[src/rtl/ram_pkg.sv]
// ram_pkg: shared definitions for the ram arbiter slice
//   state_t : arbiter FSM encoding (IDLE, ACC, ACK)
//   P0/P1   : requester port indices
//   Log()   : address width for a word count, never less than 1
package ram_pkg;

    typedef enum logic [1:0] {
        IDLE = 2'd0,
        ACC  = 2'd1,
        ACK  = 2'd2
    } state_t;

    localparam logic P0 = 1'b0;
    localparam logic P1 = 1'b1;

    function automatic int Log(input int n);
        int g = 1;
        while ((1 << g) < n) g++;
        return g;
    endfunction

endpackage

[src/rtl/ram_arbiter_if.sv]
// ram_arbiter_if: one requester's Req/Ack command channel
//   req, we, a, d : command from requester (held until ack)
//   ack           : one-cycle completion pulse
//   q             : read data, valid with ack, held until the next read
//   master = requester side, slave = arbiter side
interface ram_arbiter_if #(
    parameter int G = 3,
    parameter int W = 4
);
    logic         req;
    logic         we;
    logic [G-1:0] a;
    logic [W-1:0] d;
    logic         ack;
    logic [W-1:0] q;

    modport master (output req, we, a, d, input ack, q);
    modport slave  (input req, we, a, d, output ack, q);
endinterface

[src/rtl/ram_arbiter_rr_pick.sv]
// rr_pick: combinational winner selection between two requesters
//   i_req[1:0] : request lines of ports 1 and 0
//   i_last     : port granted last time (round-robin pointer)
//   o_gnt      : winning port index
//   RAM_ARB_FIXED_PRI_EN defined -> port 0 always wins a tie, i_last ignored
module rr_pick
    import ram_pkg::*;
(
    input  logic [1:0] i_req,
    input  logic       i_last,
    output logic       o_gnt
);

`ifdef RAM_ARB_FIXED_PRI_EN
    assign o_gnt = i_req[0] ? P0 : P1;
`else
    // Tie goes to the port that did not win last; otherwise the lone requester.
    assign o_gnt = (&i_req) ? ~i_last : (i_req[1] ? P1 : P0);
`endif

endmodule

[src/rtl/ram_arbiter.sv]
// ram_arbiter: two-port Req/Ack arbiter sequencing a single-port register file
//   C          : clock, rising edge
//   nR         : synchronous active-low reset
//   p0, p1     : requester channels (ram_arbiter_if.slave)
//   o_ram_wr   : ram write enable, only in ACC
//   o_ram_a    : ram address (holds last access value)
//   o_ram_d    : ram write data (holds last access value)
//   i_ram_q    : ram combinational read data
//   RAM_ARB_FIXED_PRI_EN defined -> fixed priority to port 0, else round-robin
module ram_arbiter
    import ram_pkg::*;
#(
    parameter  int N = 8,
    parameter  int W = 4,
    localparam int G = Log(N)
) (
    input  logic           C,
    input  logic           nR,
    ram_arbiter_if.slave   p0,
    ram_arbiter_if.slave   p1,
    output logic           o_ram_wr,
    output logic [G-1:0]   o_ram_a,
    output logic [W-1:0]   o_ram_d,
    input  logic [W-1:0]   i_ram_q
);

    localparam logic [G:0] NL = (G+1)'(N);

    state_t       r_state;
    logic         r_gnt;
    logic         r_last;
    logic         r_we;
    logic [G-1:0] r_a;
    logic [W-1:0] r_d;
    logic [W-1:0] r_q0;
    logic [W-1:0] r_q1;
    logic         r_ack0;
    logic         r_ack1;
    logic         w_gnt;
    logic         w_ok;

    rr_pick u_pick (
        .i_req  ({p1.req, p0.req}),
        .i_last (r_last),
        .o_gnt  (w_gnt)
    );

    // Out-of-range words (non-power-of-2 N) are never written and read as 0.
    assign w_ok     = {1'b0, r_a} < NL;
    assign o_ram_a  = r_a;
    assign o_ram_d  = r_d;
    // nR gates the strobe directly so a reset during ACC suppresses the write.
    assign o_ram_wr = (r_state == ACC) & r_we & w_ok & nR;
    assign p0.ack   = r_ack0;
    assign p1.ack   = r_ack1;
    assign p0.q     = r_q0;
    assign p1.q     = r_q1;

    always_ff @(posedge C) begin
        if (!nR) begin
            r_state <= IDLE;
            r_gnt   <= P0;
            r_last  <= P1;
            r_we    <= 1'b0;
            r_a     <= '0;
            r_d     <= '0;
            r_q0    <= '0;
            r_q1    <= '0;
            r_ack0  <= 1'b0;
            r_ack1  <= 1'b0;
        end else begin
            case (r_state)
                IDLE: if (p0.req | p1.req) begin
                    r_gnt   <= w_gnt;
                    r_we    <= w_gnt ? p1.we : p0.we;
                    r_a     <= w_gnt ? p1.a  : p0.a;
                    r_d     <= w_gnt ? p1.d  : p0.d;
                    r_state <= ACC;
                end
                ACC: begin
                    if (!r_we && r_gnt)  r_q1 <= w_ok ? i_ram_q : '0;
                    if (!r_we && !r_gnt) r_q0 <= w_ok ? i_ram_q : '0;
                    r_ack0  <= ~r_gnt;
                    r_ack1  <= r_gnt;
                    r_state <= ACK;
                end
                ACK: begin
                    r_ack0  <= 1'b0;
                    r_ack1  <= 1'b0;
                    r_last  <= r_gnt;
                    r_state <= IDLE;
                end
                default: r_state <= IDLE;
            endcase
        end
    end

endmodule

[src/flat_wrapper.sv]
// flat-port wrapper written by rule: the top's interface ports become plain ports
module ram_arbiter_flat import ram_pkg::*;
#(
    parameter  int N = 8,
    parameter  int W = 4,
    localparam int G = Log(N)
)
  (C, nR, o_ram_wr, o_ram_a, o_ram_d, i_ram_q, p0_req, p0_we, p0_a, p0_d, p0_ack, p0_q, p1_req, p1_we, p1_a, p1_d, p1_ack, p1_q);
  ram_arbiter_if #(.G((Log(N))), .W(W)) p0_i ();
  ram_arbiter_if #(.G((Log(N))), .W(W)) p1_i ();
  input  logic C;
  input  logic nR;
  output logic o_ram_wr;
  output logic [G-1:0] o_ram_a;
  output logic [W-1:0] o_ram_d;
  input  logic [W-1:0] i_ram_q;
  input wire logic [$bits(p0_i.req)-1:0] p0_req;
  input wire logic [$bits(p0_i.we)-1:0] p0_we;
  input wire logic [$bits(p0_i.a)-1:0] p0_a;
  input wire logic [$bits(p0_i.d)-1:0] p0_d;
  output wire logic [$bits(p0_i.ack)-1:0] p0_ack;
  output wire logic [$bits(p0_i.q)-1:0] p0_q;
  input wire logic [$bits(p1_i.req)-1:0] p1_req;
  input wire logic [$bits(p1_i.we)-1:0] p1_we;
  input wire logic [$bits(p1_i.a)-1:0] p1_a;
  input wire logic [$bits(p1_i.d)-1:0] p1_d;
  output wire logic [$bits(p1_i.ack)-1:0] p1_ack;
  output wire logic [$bits(p1_i.q)-1:0] p1_q;
  assign p0_i.req = p0_req;
  assign p0_i.we = p0_we;
  assign p0_i.a = p0_a;
  assign p0_i.d = p0_d;
  assign p0_ack = p0_i.ack;
  assign p0_q = p0_i.q;
  assign p1_i.req = p1_req;
  assign p1_i.we = p1_we;
  assign p1_i.a = p1_a;
  assign p1_i.d = p1_d;
  assign p1_ack = p1_i.ack;
  assign p1_q = p1_i.q;
  ram_arbiter #(.N(N), .W(W)) u_core (.C(C), .nR(nR), .p0(p0_i), .p1(p1_i), .o_ram_wr(o_ram_wr), .o_ram_a(o_ram_a), .o_ram_d(o_ram_d), .i_ram_q(i_ram_q));
endmodule
[config.mk]
export PLATFORM = asap7
export DESIGN_NAME = ram_arbiter_flat
export DESIGN_NICKNAME = d
export VERILOG_FILES = /design/src/rtl/ram_pkg.sv /design/src/rtl/ram_arbiter_if.sv /design/src/rtl/ram_arbiter_rr_pick.sv /design/src/rtl/ram_arbiter.sv /design/src/flat_wrapper.sv
export SDC_FILE = /design/constraint.sdc
export NUM_CORES = 1
export LEC_CHECK = 0
export ABC_AREA = 1
export BUFFER_PORTS_ARGS = -buffer_cell BUFx2_ASAP7_75t_R
export CORE_ASPECT_RATIO = 1.25
export CORE_MARGIN = 0.5
export CORE_UTILIZATION = 54
export CORNER = BC
export CTS_BUF_LIST = BUFx8_ASAP7_75t_R
export DETAILED_ROUTE_END_ITERATION = 6
export PLACE_DENSITY = 0.83
export SLEW_MARGIN = 25
export SYNTH_ARGS = -nofsm -noshare
export SYNTH_HDL_FRONTEND = slang
export SYNTH_HIERARCHICAL = 1
export SYNTH_MINIMUM_KEEP_SIZE = 0
export SYNTH_SLANG_ARGS = --single-unit
[constraint.sdc]
# times in ps, capacitances in fF
create_clock -name C -period 190 [get_ports C]
set_input_delay 28.5 -clock C [delete_from_list [all_inputs] [get_ports C]]
set_output_delay 28.5 -clock C [all_outputs]
set_load 1 [all_outputs]
==> results of run 1 <==
-- critical path, delay by kind of cell, from the launching register on --
kind	cells	cell delay, ps
flip-flops	1	56
AND/OR/NAND/NOR	2	33
buffers and inverters	2	26
-- cell type report --
class,count,area (um^2),area share [%]
clock buffer,3,0.525,2.26
clock inverter,1,0.0729,0.313
inverter,33,1.53,6.58
multi-input combinational,91,9.99,42.9
sequential,22,6.42,27.6
tap,48,1.40,6.02
timing repair buffer,45,3.34,14.3
-- metal layers --
metal  global-route usage, %  up-vias  share of wire (%)
M7                         0        -                  0
M6                         0        0                  0
M5                      3.81        0                4.2
M4                      2.40       18                6.6
M3                      18.1       51                 54
M2                      15.3      618                 35
M1                         -      550                  -
-- cells by family after synthesis --
family	count (synthesis)	synth area share [%]
AOI/OAI and AO/OA	36	22.4
buffers and inverters	39	12.7
DFF	22	34.2
and+or+nand+nor	55	30.8
-- report_power, final --
group / switching (mW) / total, mW / internal (mW)
Clock: 0.0575 / 0.132 / 0.0745
Combinational: 0.0760 / 0.122 / 0.0462
Sequential: 0.00815 / 0.202 / 0.194
Total: 0.142 / 0.456 / 0.314
-- state kept, by name (all words and copies together), names as in the netlist --
register        cells
u_core/r_last       1
u_core/p1.ack       1
u_core/o_ram_d      4
u_core/r_we         1
u_core/p0.ack       1
u_core/r_state      2
u_core/p1.q         4
u_core/r_gnt        1
u_core/p0.q         4
u_core/o_ram_a      3
-- cells in the mapped netlist --
cell | number | area (um^2)
INVx3 | 2 | 0.146
NOR2x1 | 21 | 1.84
NAND2x2 | 2 | 0.292
INVx1 | 29 | 1.27
AND3x1 | 1 | 0.0875
INVx2 | 2 | 0.117
BUFx6f | 3 | 0.437
NAND3x1 | 10 | 1.60
NAND2x1 | 16 | 1.40
DFFHQNx1 | 22 | 6.42
AND3x2 | 1 | 0.102
BUFx2 | 2 | 0.146
AOI21x1 | 11 | 1.28
AND2x2 | 2 | 0.175
OAI21x1 | 25 | 2.92
BUFx12f | 1 | 0.262
NOR2x2 | 2 | 0.292
-- worst paths after layout --
check                 endpoint  slack, ps
max                   o_ram_wr         12
max reg2reg  u_core/o_ram_d[3]         25
min reg2reg     u_core/p0.q[1]         44
min             u_core/p0.q[3]         16
==> results.md, run 1 <==
* DR vias/cell at 5.09
* Count of final setup violators at 0
* Startpoint types: flip-flop
* Layout area overhead at 23.9%
* Final Util at 69.3%
* Post-Place Worst Slack at 20.0 ps
* Final Power at 0.456 mW
* Seq/Total Area, Yosys at 34.2%
* Via count of the first global-routing pass at 1320
* Syn Inst Count at 152
* Mapped Area at 18.8 um^2
* Number of inserted diodes at 0
* DP Area at 22.7 um^2
* TritonCTS buffer count at 3
* Hold buffers post-CTS at 0
* Critical path capture point type: output port
* Syn avg cell area at 0.124 um^2
* WL M3 at 156 um
* CP Class: flip-flop to output port
* Yosys warns at 34
* Share of cells above drive strength 1 at 30.8%
* Minimum clock period at 178 ps
* Leak at 13.2 nW
* R2R cell count at 6
* Vias at 1237
* IO Count at 42
* Most frequent cells in the layout: BUFx2 (41), INVx1 (29), OAI21x1 (25)
* Layout Cells excl Fill at 243
* Violation count after the first detailed-route iteration at 24
* Clock root buffer: BUFx8
* Clk buf depth at 2
* Commonest non-fill, non-tap cell in the layout: BUFx2
* Syn nets at 176
* Die area at 47.6 um^2
* Drt first pass iters at 2
* Outcome: finished clean
* Critical Path Max Stage Delay at 56 ps
* CP max FO at 4
* DP HPWL at 249 um
* Routed Antenna Nets at 0
* TNS Setup at 0 ps
* R2R Path Start: u_core/r_last
* Hold depth at 3
* Largest net degree at the start of global routing at 18
* Placer Congestion at 0.507
* Tcrit/Tclk final at 93.5%
* Drt total wl at 289 um
* # fillers at 192
* Fin. Hold Viols at 0
* Port Buf Inserts at 41
* Min-delay src: i_ram_q[3]
* Core Footprint at 33.6 um^2
* Post-CTS setup buffers at 0
* CTS Sinks at 22
* Initial Util at 55.9%
* Peak supply drop at 10.0 mV
* Post-synthesis cell type count at 17
* Clock tree from TritonCTS: built
* Worst Setup SP: u_core/r_state[1]
* Final instance area at 23.3 um^2
* Final Max Slew Viols at 0
* # H-tree levels at 1
* Worst-path cell chain: INVx3, NOR2x2, AND3x1, BUFx2
* DR WL/cell at 1.19 um
* Worst Path Arrival at 149 ps
* Rows at 24
* First-pass GRT wire length at 518 um
* Max cap viols at 0
* WHS at 16.3 ps
* DRC viols at 0
* Worst EP required at 162 ps
* Clock slew at reported path FFs at 12 ps
* Placed insts at 239
* Min-delay worst type: primary input to flip-flop
* RSZ-0062 raised after global routing: no
* Fmax at 5630 MHz
* Final setup margin at 12.4 ps
* Worst slew margin at 58.7%
* Pwr dens at 19600 nW/um^2
* Global route overflow at 0
* Worst-Margin Slew at 132 ps
* Post_cts resized at 0
* Die height at 7.59 um
* Final #Nets at 220
* FF+latch count, synth at 22
* Later-pin clock latency in the skew report at 34 ps
* M2 WL at 100 um
* Max stage delay cell, worst path: DFFHQNx1
* Die X at 6.27 um
* GR Util All Layers at 8.23%
* Clock Skews at 1.43 ps
* WL M4 at 19 um
No activity file was read; power rests on OpenSTA's default activity.
==> inputs of run 2 (changes only) <==
Settings changed: MAX_ROUTING_LAYER set to M5.
==> run 2 against run 1 <==
  * Sequential power is essentially flat
  * Clock skew shrank 0.20 ps
  * Clock-buffer cell count is the same
  * Final area is the same
  * Global-route usage grew 2.6 points
  * Setup slack lost 1.6 ps
  * Core utilization is the same
  * Hold slack lost 0.30 ps
  * Register-to-register slack is essentially flat
  * Fmax shrank 0.87%
  * First-iteration DRC count grew 13%
  * Critical path depth is the same
  * Critical endpoint unchanged
  * Largest power group unchanged
==> results.md, run 2 (same netlist as run 1, synthesis figures left out) <==
* Fin. Hold Viols at 0 (unchanged)
* DR vias/cell at 5.22 (was 5.09)
* Critical Path Max Stage Delay at 56 ps (about the same)
* Leak at 13.2 nW (unchanged)
* Die X at 6.27 um (unchanged)
* Most frequent cells in the layout: BUFx2 (41), INVx1 (29), OAI21x1 (25) (unchanged)
* Clk buf depth at 2 (unchanged)
* Die area at 47.6 um^2 (unchanged)
* Post-CTS setup buffers at 0 (unchanged)
* CP max FO at 4 (unchanged)
* Minimum clock period at 179 ps (was 178 ps)
* Peak supply drop at 9.69 mV (was 10.0 mV)
* Clock tree from TritonCTS: built (unchanged)
* DP HPWL at 245 um (was 249 um)
* Placer Congestion at 0.564 (was 0.507)
* Max stage delay cell, worst path: DFFHQNx1 (unchanged)
* RSZ-0062 raised after global routing: no (unchanged)
* TNS Setup at 0 ps (unchanged)
* Rows at 24 (unchanged)
* Routed Antenna Nets at 0 (unchanged)
* Pwr dens at 19600 nW/um^2 (about the same)
* Post_cts resized at 0 (unchanged)
* Count of final setup violators at 0 (unchanged)
* R2R Path Start: u_core/r_last (unchanged)
* Later-pin clock latency in the skew report at 34 ps (about the same)
* Vias at 1268 (was 1237)
* Fmax at 5580 MHz (was 5630 MHz)
* Die height at 7.59 um (unchanged)
* First-pass GRT wire length at 524 um (was 518 um)
* Initial Util at 55.9% (unchanged)
* CP Class: flip-flop to output port (unchanged)
* Tcrit/Tclk final at 94.3% (was 93.5%)
* Clock Skews at 1.24 ps (was 1.43 ps)
* Port Buf Inserts at 41 (unchanged)
* Reg2reg setup slack at 26 ps (was 25 ps)
* IO Count at 42 (unchanged)
* Final #Nets at 220 (unchanged)
* Critical path capture point type: output port (unchanged)
* Drt total wl at 292 um (was 289 um)
* WHS at 16.0 ps (was 16.3 ps)
* Global route overflow at 0 (unchanged)
* Worst Setup SP: u_core/r_state[1] (unchanged)
* Core Footprint at 33.6 um^2 (unchanged)
* Worst EP required at 162 ps (about the same)
* R2R cell count at 6 (unchanged)
* Max cap viols at 0 (unchanged)
* GR Util All Layers at 10.8% (was 8.23%)
* Layout area overhead at 23.9% (unchanged)
* Outcome: finished clean (unchanged)
* Clock slew at reported path FFs at 13 ps (was 12 ps)
* Drt first pass iters at 2 (unchanged)
* Via count of the first global-routing pass at 1300 (was 1320)
* Min-delay worst type: primary input to flip-flop (unchanged)
* DRC viols at 0 (unchanged)
* Share of cells above drive strength 1 at 30.8% (unchanged)
* Number of inserted diodes at 0 (unchanged)
* Commonest non-fill, non-tap cell in the layout: BUFx2 (unchanged)
* Largest net degree at the start of global routing at 18 (unchanged)
* Hold buffers post-CTS at 0 (unchanged)
* Final Max Slew Viols at 0 (unchanged)
* TritonCTS buffer count at 3 (unchanged)
* Startpoint types: flip-flop (unchanged)
* Worst Path Arrival at 151 ps (was 149 ps)
* Worst slew margin at 58.8% (was 58.7%)
* Worst setup path end: o_ram_wr (unchanged)
* Worst-Margin Slew at 132 ps (about the same)
* Violation count after the first detailed-route iteration at 27 (was 24)
* CTS Sinks at 22 (unchanged)
* Crit Reg-Reg Endpoint: u_core/r_we (was u_core/o_ram_d[3])
* DR WL/cell at 1.20 um (was 1.19 um)
* Worst-path cell chain: INVx3, NOR2x2, AND3x1, BUFx2 (unchanged)
* # H-tree levels at 1 (unchanged)
* Clock root buffer: BUFx8 (unchanged)
## run 2: cell counts in the layout (fill, tap and decap cells not counted)
No cell type changed its count.
## run 2: per-layer routing
metal | vias to the layer above | wire length (um) | global-route usage [%]
M5 | 0 | 14 | 3.90
M2 | 647 | 105 | 15.8
M1 | 550 | - | -
M6 | 0 | 0 | -
M7 | - | 0 | -
M4 | 16 | 16 | 2.23
M3 | 55 | 156 | 18.5
## run 2: cell type report
class | instances | area (um^2)
Multi-Input combinational cell | 91 | 9.99
Sequential cell | 22 | 6.42
Inverter | 33 | 1.53
Fill cell | 188 | 10.3
Timing Repair Buffer | 45 | 3.34
Clock buffer | 3 | 0.525
Tap cell | 48 | 1.40
Clock inverter | 1 | 0.0729
## run 2: worst max-delay path: cells and delay by family (launching register included)
family	cells	cell delay (ps)
buffers and inverters	2	26
flip-flops	1	56
AND/OR/NAND/NOR	2	33
## run 2: report_power, final
group / switching [mW] / leakage (nW) / internal [mW]
clock: 0.0581 / 0.506 / 0.0745
sequential: 0.00814 / 3.54 / 0.193
combinational: 0.0764 / 9.17 / 0.0462
## run 2: worst min path at each step
stage	end	slack [ps]	from	cells past startpoint
4_1_cts	u_core/p0.q[3]	16	i_ram_q[3]	3
3_5_place_dp	u_core/p0.q[1]	44	u_core/p0.q[1]	3
5_1_grt	u_core/p1.q[3]	15	i_ram_q[3]	3
6_report	u_core/p1.q[3]	16	i_ram_q[3]	3
2_1_floorplan	u_core/o_ram_d[0]	28	nR	2
3_3_place_gp	u_core/p1.q[3]	43	u_core/p1.q[3]	3
## run 2: metrics by stage
| stage | area [um^2] | power [mW] | worst slack (ps) | util [%] | instances |
|---|---|---|---|---|---|
| 3_3_place_gp | 22.7 | 0.328 | 22.4 | 67.5 | 239 |
| 4_1_cts | 23.3 | 0.459 | 10.5 | 69.3 | 243 |
| 5_1_grt | 23.3 | 0.468 | 7.89 | 69.3 | 243 |
| 6_report | 23.3 | 0.457 | 10.8 | 69.3 | 243 |
| 3_5_place_dp | 22.7 | 0.330 | 20.2 | 67.5 | 239 |
| 2_1_floorplan | 18.8 | 0.304 | 47.8 | - | 152 |
